<file path="src/rtl/bus_xbar_rr_pkg.sv">
// Shared defaults and arbiter state encoding for the bus_xbar_rr interconnect.
// No logic of its own; the one-hot helper is purely combinational.
// No flow control here; consumers decide how these types are used.
package bus_xbar_rr_pkg;

  localparam int BUS_ADDR_W     = 30;
  localparam int BUS_DATA_W     = 32;
  localparam int BUS_SEL_W      = 3;
  localparam int BUS_TIMEOUT    = 255;
  localparam int BUS_MAX_MASTER = 8;

  typedef enum logic {
    BUS_ST_IDLE  = 1'b0,
    BUS_ST_OWNED = 1'b1
  } bus_st_e;

  // One-hot (or zero) to binary index; OR-reduction keeps it a flat mux tree.
  function automatic logic [2:0] bus_oh2idx(input logic [BUS_MAX_MASTER-1:0] oh);
    logic [2:0] idx;
    idx = '0;
    for (int i = 0; i < BUS_MAX_MASTER; i++) begin
      if (oh[i]) idx = idx | 3'(i);
    end
    return idx;
  endfunction

endpackage

</file>
<file path="src/rtl/bus_xbar_rr_arbiter.sv">
// Round-robin bus arbiter; ownership is held while the owner keeps requesting.
// Latency: req in cycle n gives grnt in cycle n+1; release moves/clears grnt in n+1.
// Backpressure: requesters simply wait with req high until granted.
module bus_rr_arbiter
  import bus_xbar_rr_pkg::*;
#(
  parameter int N_MASTER = 4
) (
  input  logic                clk,
  input  logic                rest,
  input  logic [N_MASTER-1:0] req,
  output logic [N_MASTER-1:0] grnt
);

  localparam int                IDX_W    = $clog2(N_MASTER);
  localparam logic [IDX_W-1:0]  LAST_RST = IDX_W'(N_MASTER - 1);

  bus_st_e          state;
  logic [IDX_W-1:0] last;
  logic             pick_vld;
  logic [IDX_W-1:0] pick_idx;

  // Find the first requester after the last owner, wrapping around; the last
  // owner itself is checked last so a just-released master loses to others.
  always_comb begin
    int j;
    logic [IDX_W-1:0] jj;
    pick_vld = 1'b0;
    pick_idx = last;
    j        = 0;
    jj       = '0;
    for (int k = 1; k <= N_MASTER; k++) begin
      j = int'(last) + k;
      if (j >= N_MASTER) j = j - N_MASTER;
      jj = IDX_W'(j);
      if (!pick_vld && req[jj]) begin
        pick_vld = 1'b1;
        pick_idx = jj;
      end
    end
  end

  // Grant FSM: grab in IDLE, hold while owner requests, hand over on release.
  always_ff @(posedge clk or negedge rest) begin
    if (!rest) begin
      state <= BUS_ST_IDLE;
      last  <= LAST_RST;
      grnt  <= '0;
    end else begin
      case (state)
        BUS_ST_IDLE: begin
          if (pick_vld) begin
            state <= BUS_ST_OWNED;
            last  <= pick_idx;
            grnt  <= N_MASTER'(1) << pick_idx;
          end
        end
        BUS_ST_OWNED: begin
          if (!req[last]) begin
            if (pick_vld) begin
              last <= pick_idx;
              grnt <= N_MASTER'(1) << pick_idx;
            end else begin
              state <= BUS_ST_IDLE;
              grnt  <= '0;
            end
          end
        end
        default: begin
          state <= BUS_ST_IDLE;
          grnt  <= '0;
        end
      endcase
    end
  end

endmodule

</file>
<file path="src/rtl/bus_xbar_rr.sv">
// Shared-bus interconnect: N masters, N slaves, round-robin ownership, address decode.
// Latency: grant is registered (1 cycle); address, decode and read paths are combinational.
// Backpressure: masters stall until bus_rdy; BUS_TIMEOUT_EN adds a timeout error for silent slaves.
module bus_xbar_rr
  import bus_xbar_rr_pkg::*;
#(
  parameter int N_MASTER = 4,
  parameter int N_SLAVE  = 8,
  parameter int ADDR_W   = BUS_ADDR_W,
  parameter int DATA_W   = BUS_DATA_W,
  parameter int SEL_W    = BUS_SEL_W,
  parameter int TIMEOUT  = BUS_TIMEOUT
) (
  input  logic                       clk,
  input  logic                       rest,
  input  logic [N_MASTER-1:0]        bus_m_req,
  input  logic [N_MASTER*ADDR_W-1:0] bus_m_addr,
  input  logic [N_MASTER-1:0]        bus_m_as,
  input  logic [N_MASTER-1:0]        bus_m_rw,
  input  logic [N_MASTER*DATA_W-1:0] bus_m_wr_data,
  output logic [N_MASTER-1:0]        bus_m_grnt,
  output logic [ADDR_W-1:0]          bus_s_addr,
  output logic                       bus_s_as,
  output logic                       bus_s_rw,
  output logic [DATA_W-1:0]          bus_s_wr_data,
  output logic [N_SLAVE-1:0]         bus_s_cs,
  input  logic [N_SLAVE*DATA_W-1:0]  bus_s_rd_data,
  input  logic [N_SLAVE-1:0]         bus_s_rdy,
  output logic [DATA_W-1:0]          bus_rd_data,
  output logic                       bus_rdy,
  output logic                       bus_err
);

  localparam int MIDX_W = $clog2(N_MASTER);

  logic              owned;
  logic [MIDX_W-1:0] oidx;
  logic [SEL_W-1:0]  sel;
  logic              mapped;
  logic              slv_rdy;
  logic [DATA_W-1:0] slv_data;
  logic              unmap_err;
  logic              to_fire;

  bus_rr_arbiter #(
    .N_MASTER (N_MASTER)
  ) u_arb (
    .clk  (clk),
    .rest (rest),
    .req  (bus_m_req),
    .grnt (bus_m_grnt)
  );

  assign owned = |bus_m_grnt;
  assign oidx  = MIDX_W'(bus_oh2idx(BUS_MAX_MASTER'(bus_m_grnt)));

  // Broadcast the owner's request to all slaves; an idle bus drives zeros.
  always_comb begin
    bus_s_addr    = '0;
    bus_s_as      = 1'b0;
    bus_s_rw      = 1'b0;
    bus_s_wr_data = '0;
    if (owned) begin
      bus_s_addr    = bus_m_addr[int'(oidx)*ADDR_W +: ADDR_W];
      bus_s_as      = bus_m_as[oidx];
      bus_s_rw      = bus_m_rw[oidx];
      bus_s_wr_data = bus_m_wr_data[int'(oidx)*DATA_W +: DATA_W];
    end
  end

  assign sel    = bus_s_addr[ADDR_W-1 -: SEL_W];
  assign mapped = (int'(sel) < N_SLAVE);

  // Decode the top address bits into a one-hot chip select.
  always_comb begin
    bus_s_cs = '0;
    if (owned && mapped) begin
      for (int i = 0; i < N_SLAVE; i++) begin
        if (int'(sel) == i) bus_s_cs[i] = 1'b1;
      end
    end
  end

  // Return path from whichever slave is selected.
  always_comb begin
    slv_rdy  = 1'b0;
    slv_data = '0;
    for (int i = 0; i < N_SLAVE; i++) begin
      if (bus_s_cs[i]) begin
        slv_rdy  = bus_s_rdy[i];
        slv_data = bus_s_rd_data[i*DATA_W +: DATA_W];
      end
    end
  end

  // A strobe to a hole in the map completes immediately with an error.
  assign unmap_err = owned && !mapped && bus_s_as;

  // Final response: timeout beats everything, then unmapped, then the slave.
  always_comb begin
    bus_rdy     = slv_rdy;
    bus_err     = 1'b0;
    bus_rd_data = slv_data;
    if (to_fire || unmap_err) begin
      bus_rdy     = 1'b1;
      bus_err     = 1'b1;
      bus_rd_data = '0;
    end
  end

`ifdef BUS_TIMEOUT_EN
  localparam int               CNT_W   = (TIMEOUT < 1) ? 1 : $clog2(TIMEOUT + 1);
  localparam logic [CNT_W-1:0] CNT_TOP = CNT_W'(TIMEOUT);

  logic             pend;
  logic [CNT_W-1:0] cnt;
  logic             own_chg;

  // Owner dropping req always moves or clears the grant at the next edge.
  assign own_chg = owned && !bus_m_req[oidx];
  // The counter stands at TIMEOUT exactly TIMEOUT cycles after the strobe.
  assign to_fire = pend && (cnt == CNT_TOP);

  // Track an unanswered strobe and count how long it has been waiting.
  always_ff @(posedge clk or negedge rest) begin
    if (!rest) begin
      pend <= 1'b0;
      cnt  <= '0;
    end else if (bus_rdy || own_chg) begin
      pend <= 1'b0;
      cnt  <= '0;
    end else if (pend || bus_s_as) begin
      pend <= 1'b1;
      cnt  <= cnt + 1'b1;
    end
  end
`else
  assign to_fire = 1'b0;
`endif

endmodule

</file>
<file path="config.mk">
export PLATFORM = asap7
export DESIGN_NAME = bus_xbar_rr
export DESIGN_NICKNAME = d
export VERILOG_FILES = /design/src/rtl/bus_xbar_rr_pkg.sv /design/src/rtl/bus_xbar_rr_arbiter.sv /design/src/rtl/bus_xbar_rr.sv
export SDC_FILE = /design/constraint.sdc
export NUM_CORES = 1
export LEC_CHECK = 0
export BUFFER_PORTS_ARGS = -buffer_cell BUFx2_ASAP7_75t_R
export CORE_AREA = 1 1 20.8 21
export CORNER = TC
export DETAILED_ROUTE_END_ITERATION = 7
export DIE_AREA = 0 0 21.8 22
export PLACE_DENSITY_LB_ADDON = 0.3
export SYNTH_ARGS = -nofsm -noshare
export SYNTH_HDL_FRONTEND = slang
export SYNTH_SLANG_ARGS = --single-unit
</file>
<file path="constraint.sdc">
# times in ps, capacitances in fF
create_clock -name clk -period 1400 [get_ports clk]
set_clock_uncertainty 20 [all_clocks]
set_input_delay 420 -clock clk [delete_from_list [all_inputs] [get_ports clk]]
set_output_delay 420 -clock clk [all_outputs]
set_load 0.5 [all_outputs]
</file>
# After elaboration in Yosys (flattened, before gate mapping)
# Cells that the tools add are included.
# classes
n_addsub	8
mul	1
n_div	0
magnitude_cmp	10
n_eq_ne	9
shift	3
muxes	68
bitwise_logic	1
reduce_logical	9
# ops
cell	n
32-bit 2-to-1 mux	9
128-bit by 8-bit variable part select with 32-bit output	1
120-bit by 8-bit variable part select with 30-bit output	1
1-bit 2-to-1 mux	32
30-bit 2-to-1 mux	1
2-bit 2-to-1 mux	12
2-bit by 3-bit less-than comparator with 1-bit output (second input constant)	6
1-bit binary-select mux with 2-bit select	7
3-bit equality test (second input constant)	4
4-bit 2-to-1 mux	3
3-bit >= comparator (second input constant)	3
8-bit 2-to-1 mux	1
4-bit case mux with 2 select lines	1
2-bit by 1-bit subtractor with 2-bit output (second input constant)	4
2-bit by 2-bit adder with 3-bit output (second input constant)	2
3-bit by 2-bit equality test with 1-bit output (second input constant)	2
2-bit by 4-bit multiplier with 6-bit output (second input constant)	1
2-bit by 3-bit adder with 4-bit output (second input constant)	1
4-bit by 3-bit >= comparator with 1-bit output (second input constant)	1
2-bit case mux with 2 select lines	1
4-bit OR reduction	1
1-bit by 2-bit left shift with 4-bit output (first input constant)	1
2-bit by 1-bit adder with 3-bit output (second input constant)	1
3-bit by 1-bit equality test with 1-bit output (second input constant)	1
other kinds (8)	12
# totals
register_bits	7
latchBits	0
ramBits	0
rom_bits	0
inputBits	526
out_inout_bits	110
word_cells	112
memories	0

# Longest topological paths before layout
# Gate-level depths: netlist of the first run.
# depth
ltp_word	19
depth_mapped	12

# Hierarchy
# Synthesis of the first run repeated with hierarchy kept, for this count alone.
# unflattened
hier_cells	616
area_unflattened_um2	66.412
# modules_own_cells
mod	instances	cells_per_inst	area_per_inst_um2	seq_area_each_um2
bus_xbar_rr	1	567	59.953	0.000
bus_rr_arbiter	1	49	6.459	2.654

# Worst setup path before layout of the first run
# No wires, ideal clock.
# synth_path
kind	input port to output port
start	input port bus_m_addr[87]
end	output port bus_rd_data[15]
arrival_time_ps	682.0
required_time_ps	960.0
path_slack_ps	278.0
path_stages	10
path_buffers	3
path_cell_list	AND3x1 -> AO221x1 -> BUFx2 -> OA211x2 -> BUFx6f -> AND3x1 -> BUFx3 -> AO222x2 -> OR2x2 -> OR2x2
# synth_via
elab_chain_cells	13
# synth_lines
item	line	rtl
start: declaration	bus_xbar_rr.sv:17	input logic [N_MASTER*ADDR_W-1:0] bus_m_addr,
120-bit by 8-bit variable part select with 30-bit output *	bus_xbar_rr.sv:64	bus_s_addr = bus_m_addr[int'(oidx)*ADDR_W +: ADDR_W];
30-bit 2-to-1 mux *	bus_xbar_rr.sv:63	if (owned) begin
3-bit zero test	bus_xbar_rr.sv:79	if (int'(sel) == i) bus_s_cs[i] = 1'b1;
1-bit 2-to-1 mux	bus_xbar_rr.sv:79	
8-bit 2-to-1 mux *	bus_xbar_rr.sv:77	if (owned && mapped) begin
32-bit 2-to-1 mux (7 in series)	bus_xbar_rr.sv:89	if (bus_s_cs[i]) begin
32-bit 2-to-1 mux *	bus_xbar_rr.sv:89	
end: declaration	bus_xbar_rr.sv:29	output logic [DATA_W-1:0] bus_rd_data,
# Mark *: on every way between the ends. The rest lies on a longest branch, timed or not.

# Worst setup path after layout of the first run
# layout_path
start	input port bus_m_addr[87]
end	output port bus_rd_data[2]
# Same word-level chain as after synthesis.

==> run_results.csv, run 1 <==
group,metric,value,unit
outcome,status,"complete, no violations",
final_layout,area_growth,63.3,%
place,hpwlAfterDp,3580,um
detailed_routing,antenna_left,0,
yosys,ys_types,33,
final_layout,final_layout_size_suffix_gt1_share,62.7,%
floorplan,die_h,22,um
setup_path,crit_fanout,26,
yosys,synth_xor_area_share,0,%
setup_path,start_kind,"input port",
clocking,cts_tree,"built",
clocking,clock_sinks,7,
final_layout,nNetsFinal,1796,
detailed_routing,viasPerCell,7.53,
grt,overflow,0,
yosys,synthTopCellsByArea,"AO21x1 (20%), AO22x1 (12%), AND2x2 (11%), AND3x1 (11%), BUFx2 (6.9%)",
final_layout,fin_area,117,um^2
sta,finalSetupViolations,0,
grt,grt_util_all_layers,9.98,%
place,gp_congestion,0.597,
sta,fmax,794,MHz
pwr,internal_power,0.270,mW
yosys,yosys.area.top_type,"AO21x1",
floorplan,core.rowCount,73,
detailed_routing,vias,10700,
yosys,ys_seq_area_share,3.71,%
yosys,syn_area,71.5,um^2
yosys,synth_compound_area_share,56.1,%
yosys,ys_warn_count,1,
clocking,numCtsBuffers,3,
setup_path,crit_buf_inv,3,
pwr,power_density,4240,nW/um^2
setup_path,crit_path_max_incr_delay,92,ps
setup_path,crit_path_cell_trace,"BUFx2 > AND3x1 > AO221x1 > OA211x2 > AND3x1 > BUFx3 > AO221x1 > OR3x1 > BUFx2",
yosys,synth_comb_area_leader,"compound AO/OA/AOI/OAI gates",
yosys,syn_inst,699,
final_layout,layout_common_cells,"BUFx2 (635), AO21x1 (164), AND2x2 (87)",
clocking,ctsResizeCount,0,
yosys,synth-simple-area-share,29.4,%
setup_path,worstPathArrival,819,ps
sta,maxSlewViolCount,0,
clocking,cts_root_buffer,"BUFx4",
setup_path,reg2regPathDepth,7,
floorplan,die-area,480,um^2
pwr,p_switching,0.224,mW
floorplan,start_util,18.3,%
grt,grt_pass1_vias,10000,
hold_path,hold-path-cell-count,1,
hold_path,hold_path.class,"register to register",
setup_path,r2r_setup_slack,1085,ps
floorplan,die_x,21.8,um
setup_path,worstPathRequired,960,ps
clocking,clock_tree.buffer_depth,2,
sta,max_slew_margin,19.2,%
pwr,p_sw_share,45.3,%
setup_path,crit_family,"compound AO/OA/AOI/OAI gates",
clocking,h-tree-depth,1,
sta,finalCritPeriodShare,89.9,%
setup_path,cp_slowest_cell,"AND3x1",
clocking,path_clk_slew,13,ps
grt,grt_first_pass_wirelength,5990,um
sta,final.setup.tns,0,ps
detailed_routing,wl_m3,1810,um
place,port_buffers,634,
setup_path,cp.depth,9,
yosys,synth-adder-area-share,0,%
yosys,syn_area_per_cell,0.102,um^2
clocking,clk_latency,46,ps
pwr,p_leak,97.5,nW
detailed_routing,drtIter0Drc,383,
grt,grt_max_degree,79,
detailed_routing,drc,0,
clocking,cts-hold-fix-buffers,0,
sta,tightest_slew,259,ps
final_layout,mostFrequentLayoutCell,"BUFx2",
pwr,pwr-share-clk,1.4,%
floorplan,io_pins,636,
detailed_routing,drtPass1Iterations,6,
sta,rsz0062_at_grt,"false",
setup_path,critical_path_class,"input port to output pin",
detailed_routing,avgRoutedWirePerCell,3.03,um
pwr,power_frac_comb,95.6,%
sta,finalHoldViolCount,0,
detailed_routing,wl_m2,1320,um
place,dpl_cell_area,116,um^2
final_layout,antenna_cells,0,
detailed_routing,drt_wl_total,4290,um
pwr,pwr-share-seq,3.0,%
detailed_routing,dr_wl_m4,761,um
clocking,post-cts-setup-buffers,0,
sta,fin_crit,1259,ps
floorplan,core,390,um^2
pwr,ir_worst_vdd,1.06,mV
pwr,power,0.494,mW
run,max_cap_viol_count,0,
yosys,synth_top_area_share,20.1,%
yosys,ys_ff_latch,7,
setup_path,worst_setup_path_end_kind,"output pin",
-- cells in the mapped netlist --
library cell  count
NAND2x1          14
AO32x1           39
OAI22x1           4
BUFx6f            7
BUFx2            68
AOI22x1           6
AO22x1           64
BUFx3             8
AO221x1          23
NOR3x2            1
BUFx4f            2
NAND2x2           1
NAND3x1           1
AOI211x1          3
AND3x2            1
AO211x2           3
INVx1            15
AOI21x1           3
TIELOx1           1
NOR2x1            8
OA222x2           1
AO222x2          22
AND3x1           86
AND2x4            2
OR4x1             1
OA211x2           5
AO21x1          164
OR3x1            28
DFFASRHQNx1       7
TIEHIx1           1
AND2x2           87
OA21x2           18
OR2x2             5
-- cell families (layout without fill, tap and decap cells) --
kind of cell | Yosys count | in the layout
compound gates | 355 | 355
simple gates | 235 | 235
other cells | 2 | 8
flops | 7 | 7
buf+inv | 100 | 664
-- power by group through the flow --
| stage | sequential (mW) | clock [mW] | combinational, mW |
|---|---|---|---|
| after floorplan | 0.0108 | 0 | 0.343 |
| after global placement | 0.0153 | 0 | 0.472 |
| after detailed placement | 0.0152 | 0 | 0.471 |
| after CTS | 0.0152 | 0.00676 | 0.472 |
| after global routing | 0.0155 | 0.00702 | 0.494 |
| final | 0.0150 | 0.00669 | 0.473 |
-- sequential cells by signal, summed over array words and instances (netlist names) --
signal,count
u_arb.grnt,4
u_arb.last,2
u_arb.state,1
-- stage by stage --
step	hold slack (ps)	util, %	instances	worst slack [ps]
4_1_cts	45.2	30.0	1415	145
2_1_floorplan	39.5	-	705	278
6_report	42.9	30.0	1415	141
3_5_place_dp	45.3	29.9	1411	145
5_1_grt	47.3	30.0	1415	130
3_3_place_gp	44.6	29.9	1411	145
-- final cells by class --
cell class	count	area [um^2]
multi-input cells	590	61.2
inverters	15	0.671
flip-flops and latches	7	2.65
well taps	146	4.26
fillers	1997	273
repair buffers	645	47.2
tie cells	8	0.350
clock buffers	4	0.379
-- path summary, 6_finish.rpt --
path                                 from        endpoint
min in group asynchronous            rest   u_arb.grnt[2]
setup reg to reg            u_arb.last[1]   u_arb.last[1]
setup / recovery           bus_m_addr[87]  bus_rd_data[2]
hold / removal              u_arb.grnt[0]   u_arb.grnt[0]
max in group asynchronous            rest   u_arb.last[1]
hold reg to reg             u_arb.grnt[0]   u_arb.grnt[0]
-- per-layer routing --
layer  track usage [%]  share of wire [%]  vias to the layer above
M1                   -                  -                     3877
M2                19.0                 31                     5268
M3                18.6                 42                     1171
M4                6.62                 18                      331
M5                5.00                9.2                        4
M6                   0                  0                        0
M7                   0                  0                        -
(Power assumes the default switching activity.)
==> run 2, diff against run 1 <==
--- a/config.mk
+++ b/config.mk
@@ -11,6 +11,7 @@
 export DETAILED_ROUTE_END_ITERATION = 7
 export DIE_AREA = 0 0 21.8 22
 export PLACE_DENSITY_LB_ADDON = 0.3
+export SKIP_LAST_GASP = 1
 export SYNTH_ARGS = -nofsm -noshare
 export SYNTH_HDL_FRONTEND = slang
 export SYNTH_SLANG_ARGS = --single-unit
==> constraint.sdc (replaced) <==
# times in ps, capacitances in fF
create_clock -name clk -period 1490 [get_ports clk]
set_clock_uncertainty 20 [all_clocks]
set_input_delay 447 -clock clk [delete_from_list [all_inputs] [get_ports clk]]
set_output_delay 447 -clock clk [all_outputs]
set_load 0.5 [all_outputs]
==> run_results.csv, run 2 (synthesis gave the netlist of run 1 again) <==
group,metric,value,unit
place,gp_congestion,0.597,
setup_path,crit_fanout,29,
detailed_routing,dr_wl_m4,697,um
run,max_cap_viol_count,0,
setup_path,worst_setup_path_end_kind,"output pin",
setup_path,reg2reg_to,"u_arb.last[1]",
final_layout,largest_register_ff_count,4,
setup_path,cp.depth,9,
clocking,clock_tree.buffer_depth,2,
hold_path,hold_path.class,"register to register",
detailed_routing,wl_m2,1350,um
setup_path,worstPathRequired,1023,ps
detailed_routing,viasPerCell,7.46,
detailed_routing,antenna_left,0,
detailed_routing,vias,10500,
floorplan,core,390,um^2
detailed_routing,wl_m3,1760,um
final_layout,nNetsFinal,1793,
detailed_routing,avgRoutedWirePerCell,3.02,um
setup_path,cp_slowest_cell,"AND3x1",
clocking,cts_root_buffer,"BUFx4",
sta,max_slew_margin,24.9,%
pwr,ir_worst_vdd,1.07,mV
sta,finalHoldViolCount,0,
final_layout,area_growth,63.0,%
floorplan,start_util,18.3,%
detailed_routing,drtIter0Drc,274,
detailed_routing,drc,0,
detailed_routing,drtPass1Iterations,4,
sta,finalCritPeriodShare,88.5,%
setup_path,r2r_setup_slack,1175,ps
sta,fin_worst_hold_slack,44.5,ps
grt,grt_pass1_vias,9993,
clocking,clk_latency,46,ps
grt,overflow,0,
floorplan,die-area,480,um^2
detailed_routing,drt_wl_total,4260,um
grt,grt_util_all_layers,10.0,%
floorplan,core.rowCount,73,
place,pre_cts_ws,177,ps
setup_path,reg2regPathDepth,7,
hold_path,hold_path_end,"u_arb.grnt[0]",
setup_path,crit_path_cell_trace,"BUFx2 > AND3x1 > AO221x1 > AND2x2 > AND3x1 > BUFx3 > AO222x2 > AO211x2 > BUFx2",
clocking,numCtsBuffers,3,
clocking,cts-hold-fix-buffers,0,
place,hpwlAfterDp,3570,um
pwr,power_density,3960,nW/um^2
setup_path,crit_family,"simple AND/OR/NAND/NOR gates",
setup_path,crit_buf_inv,3,
final_layout,antenna_cells,0,
floorplan,die_x,21.8,um
clocking,h-tree-depth,1,
floorplan,io_pins,636,
sta,final.setup.tns,0,ps
outcome,status,"complete, no violations",
final_layout,layout_common_cells,"BUFx2 (635), AO21x1 (164), AND2x2 (87)",
grt,grt_max_degree,74,
setup_path,worstPathArrival,852,ps
hold_path,hold-path-cell-count,1,
sta,maxSlewViolCount,0,
place,post-place-cells,1408,
clocking,path_clk_slew,12,ps
clocking,post-cts-setup-buffers,0,
clocking,clock_sinks,7,
sta,finalWorstSetupSlack,171,ps
clocking,cts_tree,"built",
sta,rsz0062_at_grt,"false",
sta,fin_crit,1319,ps
sta,finalSetupViolations,0,
clocking,ctsResizeCount,0,
setup_path,r2r-start,"u_arb.last[1]",
setup_path,crit_path_max_incr_delay,110,ps
place,port_buffers,634,
pwr,p_leak,97.3,nW
hold_path,worstHoldStart,"u_arb.grnt[0]",
setup_path,critical_path_class,"input port to output pin",
sta,fmax,758,MHz
final_layout,regMostFlops,"u_arb.grnt",
final_layout,mostFrequentLayoutCell,"BUFx2",
floorplan,die_h,22,um
final_layout,top_regs,"u_arb.grnt x4, u_arb.last x2, u_arb.state x1",
sta,tightest_slew,240,ps
final_layout,fin_cells,1412,
grt,grt_first_pass_wirelength,6020,um
final_layout,final_layout_size_suffix_gt1_share,62.6,%
setup_path,start_kind,"input port",
run 2: metrics by stage:
stage | total power, mW | instance area [um^2] | util, %
5_1_grt | 0.483 | 117 | 29.9
4_1_cts | 0.462 | 117 | 29.9
3_3_place_gp | 0.456 | 116 | 29.8
2_1_floorplan | 0.332 | 71.7 | -
3_5_place_dp | 0.455 | 116 | 29.8
6_report | 0.462 | 117 | 29.9
run 2: worst max path at each step:
| stage | start | end | slack [ps] |
|---|---|---|---|
| after floorplan | bus_m_addr[87] | bus_rd_data[15] | 314 |
| after global placement | bus_m_addr[89] | bus_rd_data[6] | 178 |
| after detailed placement | bus_m_addr[89] | bus_rd_data[15] | 177 |
| after CTS | bus_m_addr[87] | bus_rd_data[18] | 178 |
| after global routing | bus_m_addr[87] | bus_rd_data[27] | 161 |
| final | bus_m_addr[89] | bus_rd_data[6] | 171 |
run 2: layout make-up:
class                           instances  area [um^2]
Tie cell                                8        0.350
Inverter                               15        0.671
Timing Repair Buffer                  642         47.0
Sequential cell                         7         2.65
Multi-Input combinational cell        590         61.2
Fill cell                            1931          273
Tap cell                              146         4.26
Clock buffer                            4        0.379
run 2: report_power, final:
group | internal, mW | leakage (nW) | switching, mW | total, mW
Sequential | 0.00815 | 1.21 | 0.00441 | 0.0126
Clock | 0.00424 | 0.426 | 0.00208 | 0.00632
Combinational | 0.240 | 95.7 | 0.202 | 0.443
Total | 0.253 | 97.3 | 0.209 | 0.462
run 2: layer usage:
layer / up-vias / global-route usage (%) / share of wire [%]
M3: 1150 / 18.2 / 41
M7: - / 0 / 0
M1: 3871 / - / -
M5: 0 / 5.83 / 11
M2: 5187 / 19.4 / 32
M4: 326 / 6.26 / 16
M6: 0 / 0 / 0
run 2: worst register-to-register path: stages (launching register included):
cell and delay (ps):
DFFASRHQNx1 88, INVx1 30, AO21x1 29, NOR2x1 12, OR3x1 34, AND2x2 29, NAND3x1 30, OA21x2 27
==> run 3, diff against run 2 <==
--- a/config.mk
+++ b/config.mk
@@ -6,10 +6,10 @@
 export NUM_CORES = 1
 export LEC_CHECK = 0
 export BUFFER_PORTS_ARGS = -buffer_cell BUFx2_ASAP7_75t_R
-export CORE_AREA = 1 1 20.8 21
+export CORE_AREA = 1 1 21 21.2
 export CORNER = TC
 export DETAILED_ROUTE_END_ITERATION = 7
-export DIE_AREA = 0 0 21.8 22
+export DIE_AREA = 0 0 22 22.2
 export PLACE_DENSITY_LB_ADDON = 0.3
 export SKIP_LAST_GASP = 1
 export SYNTH_ARGS = -nofsm -noshare
==> constraint.sdc (replaced) <==
# times in ps, capacitances in fF
create_clock -name clk -period 1370 [get_ports clk]
set_clock_uncertainty 20 [all_clocks]
set_input_delay 411 -clock clk [delete_from_list [all_inputs] [get_ports clk]]
set_output_delay 411 -clock clk [all_outputs]
set_load 0.5 [all_outputs]
==> run_results.csv, run 3 (synthesis gave the netlist of run 1 again) <==
group,metric,value,unit
outcome,status,"complete, no violations",
final_layout,mostFrequentLayoutCell,"BUFx2",
setup_path,crit_path_cell_trace,"BUFx2 > AND3x1 > AO221x1 > OA211x2 > AND3x1 > BUFx3 > AO32x1 > AO21x1 > OR3x1 > BUFx2",
final_layout,fin_cells,1415,
setup_path,crit_path_max_incr_delay,75,ps
clocking,post-cts-setup-buffers,0,
detailed_routing,viasPerCell,7.42,
detailed_routing,wl_m2,1330,um
detailed_routing,drt_wl_total,4300,um
detailed_routing,antenna_left,0,
setup_path,reg2regPathDepth,7,
clocking,clk_latency,46,ps
setup_path,worstPathArrival,782,ps
sta,finalHoldViolCount,0,
floorplan,die_x,22,um
floorplan,die-area,488,um^2
clocking,cts-hold-fix-buffers,0,
pwr,p_sw_share,45.3,%
sta,finalCritPeriodShare,88.6,%
pwr,pwr-share-seq,2.9,%
final_layout,area_growth,63.2,%
pwr,power,0.503,mW
hold_path,hold-path-cell-count,1,
final_layout,antenna_cells,0,
setup_path,crit_family,"compound AO/OA/AOI/OAI gates",
sta,finalWorstSetupSlack,157,ps
detailed_routing,drtPass1Iterations,5,
pwr,internal_power,0.275,mW
floorplan,start_util,18.0,%
final_layout,top_regs,"u_arb.grnt x4, u_arb.last x2, u_arb.state x1",
pwr,p_switching,0.228,mW
grt,grt_util_all_layers,9.82,%
sta,finalSetupViolations,0,
clocking,cts_root_buffer,"BUFx4",
detailed_routing,drc,0,
grt,grt_pass1_vias,9957,
pwr,p_leak,97.4,nW
grt,grt_max_degree,103,
pwr,pwr-share-clk,1.3,%
sta,fin_worst_hold_slack,44.6,ps
place,post-place-cells,1411,
hold_path,worstHoldStart,"u_arb.grnt[0]",
setup_path,crit_buf_inv,3,
final_layout,final_layout_size_suffix_gt1_share,62.7,%
final_layout,largest_register_ff_count,4,
final_layout,regMostFlops,"u_arb.grnt",
setup_path,cp_slowest_cell,"OA211x2",
setup_path,start_kind,"input port",
clocking,h-tree-depth,1,
setup_path,reg2reg_to,"u_arb.last[1]",
place,hpwlAfterDp,3600,um
final_layout,layout_common_cells,"BUFx2 (635), AO21x1 (164), AND2x2 (87)",
final_layout,fin_area,117,um^2
sta,max_slew_margin,19.6,%
clocking,path_clk_slew,12,ps
grt,overflow,0,
sta,tightest_slew,257,ps
hold_path,hold_path_end,"u_arb.grnt[0]",
hold_path,hold_path.class,"register to register",
setup_path,worst_setup_path_end_kind,"output pin",
clocking,clock_sinks,7,
place,dpl_cell_area,116,um^2
setup_path,r2r_setup_slack,1056,ps
detailed_routing,drtIter0Drc,286,
grt,grt_first_pass_wirelength,5980,um
final_layout,post-route-util,29.3,%
floorplan,core,398,um^2
setup_path,worstPathRequired,939,ps
place,port_buffers,634,
clocking,clock_tree.buffer_depth,2,
floorplan,io_pins,636,
clocking,ctsResizeCount,0,
pwr,power_frac_comb,95.8,%
floorplan,core.rowCount,74,
detailed_routing,wl_m3,1750,um
detailed_routing,dr_wl_m4,751,um
detailed_routing,vias,10500,
run,max_cap_viol_count,0,
clocking,cts_tree,"built",
final_layout,nNetsFinal,1794,
sta,rsz0062_at_grt,"false",
sta,final.setup.tns,0,ps
clocking,numCtsBuffers,3,
place,gp_congestion,0.607,
pwr,power_density,4320,nW/um^2
setup_path,r2r-start,"u_arb.last[1]",
pwr,ir_worst_vdd,0.877,mV
place,pre_cts_ws,164,ps
setup_path,critical_path_class,"input port to output pin",
sta,fin_crit,1213,ps
sta,fmax,824,MHz
sta,maxSlewViolCount,0,
setup_path,crit_fanout,35,
floorplan,die_h,22.2,um
detailed_routing,avgRoutedWirePerCell,3.04,um
[run 3: cell types whose count changed in the layout (fill, tap and decap cells not counted)]
cell / before / now
BUFx3: 6 / 7
[run 3: worst reg2reg max path, stage delays in order, from the launching register on]
cell and delay (ps):
DFFASRHQNx1 89, INVx1 29, AO21x1 28, NOR2x1 12, OR3x1 34, AND2x2 29
NAND3x1 30, OA21x2 27
[run 3: worst max path at each step]
| stage | from | to | slack [ps] | depth (start not counted) |
|---|---|---|---|---|
| after CTS | bus_m_addr[87] | bus_rd_data[15] | 164 | 9 |
| after detailed placement | bus_m_addr[87] | bus_rd_data[15] | 164 | 9 |
| after global placement | bus_m_addr[87] | bus_rd_data[29] | 164 | 9 |
| after global routing | bus_m_addr[87] | bus_rdy | 150 | 9 |
| after floorplan | bus_m_addr[87] | bus_rd_data[15] | 266 | 10 |
| final | bus_m_addr[87] | bus_rd_data[12] | 157 | 10 |
[run 3: per-layer routing]
layer / vias to the layer above / global-route usage, % / part of all wire, %
M2: 5157 / 18.9 / 31
M3: 1132 / 18.1 / 41
M6: 0 / 0 / 0
M7: - / 0 / 0
M4: 332 / 6.16 / 17
M5: 0 / 5.41 / 11
M1: 3873 / - / -
[run 3: layout make-up]
class | count | area [um^2]
tie | 8 | 0.350
fill | 2015 | 281
clock buffer | 4 | 0.379
timing repair buffer | 643 | 47.1
sequential | 7 | 2.65
tap | 148 | 4.32
multi-input combinational | 590 | 61.2
inverter | 15 | 0.671
[run 3: power by group through the flow]
stage	combinational, mW	sequential, mW	clock (mW)
finish	0.482	0.0144	0.00677
floorplan	0.351	0.0110	0
global route	0.504	0.0149	0.00707
global placement	0.483	0.0147	0
CTS	0.483	0.0146	0.00678
detailed placement	0.482	0.0147	0
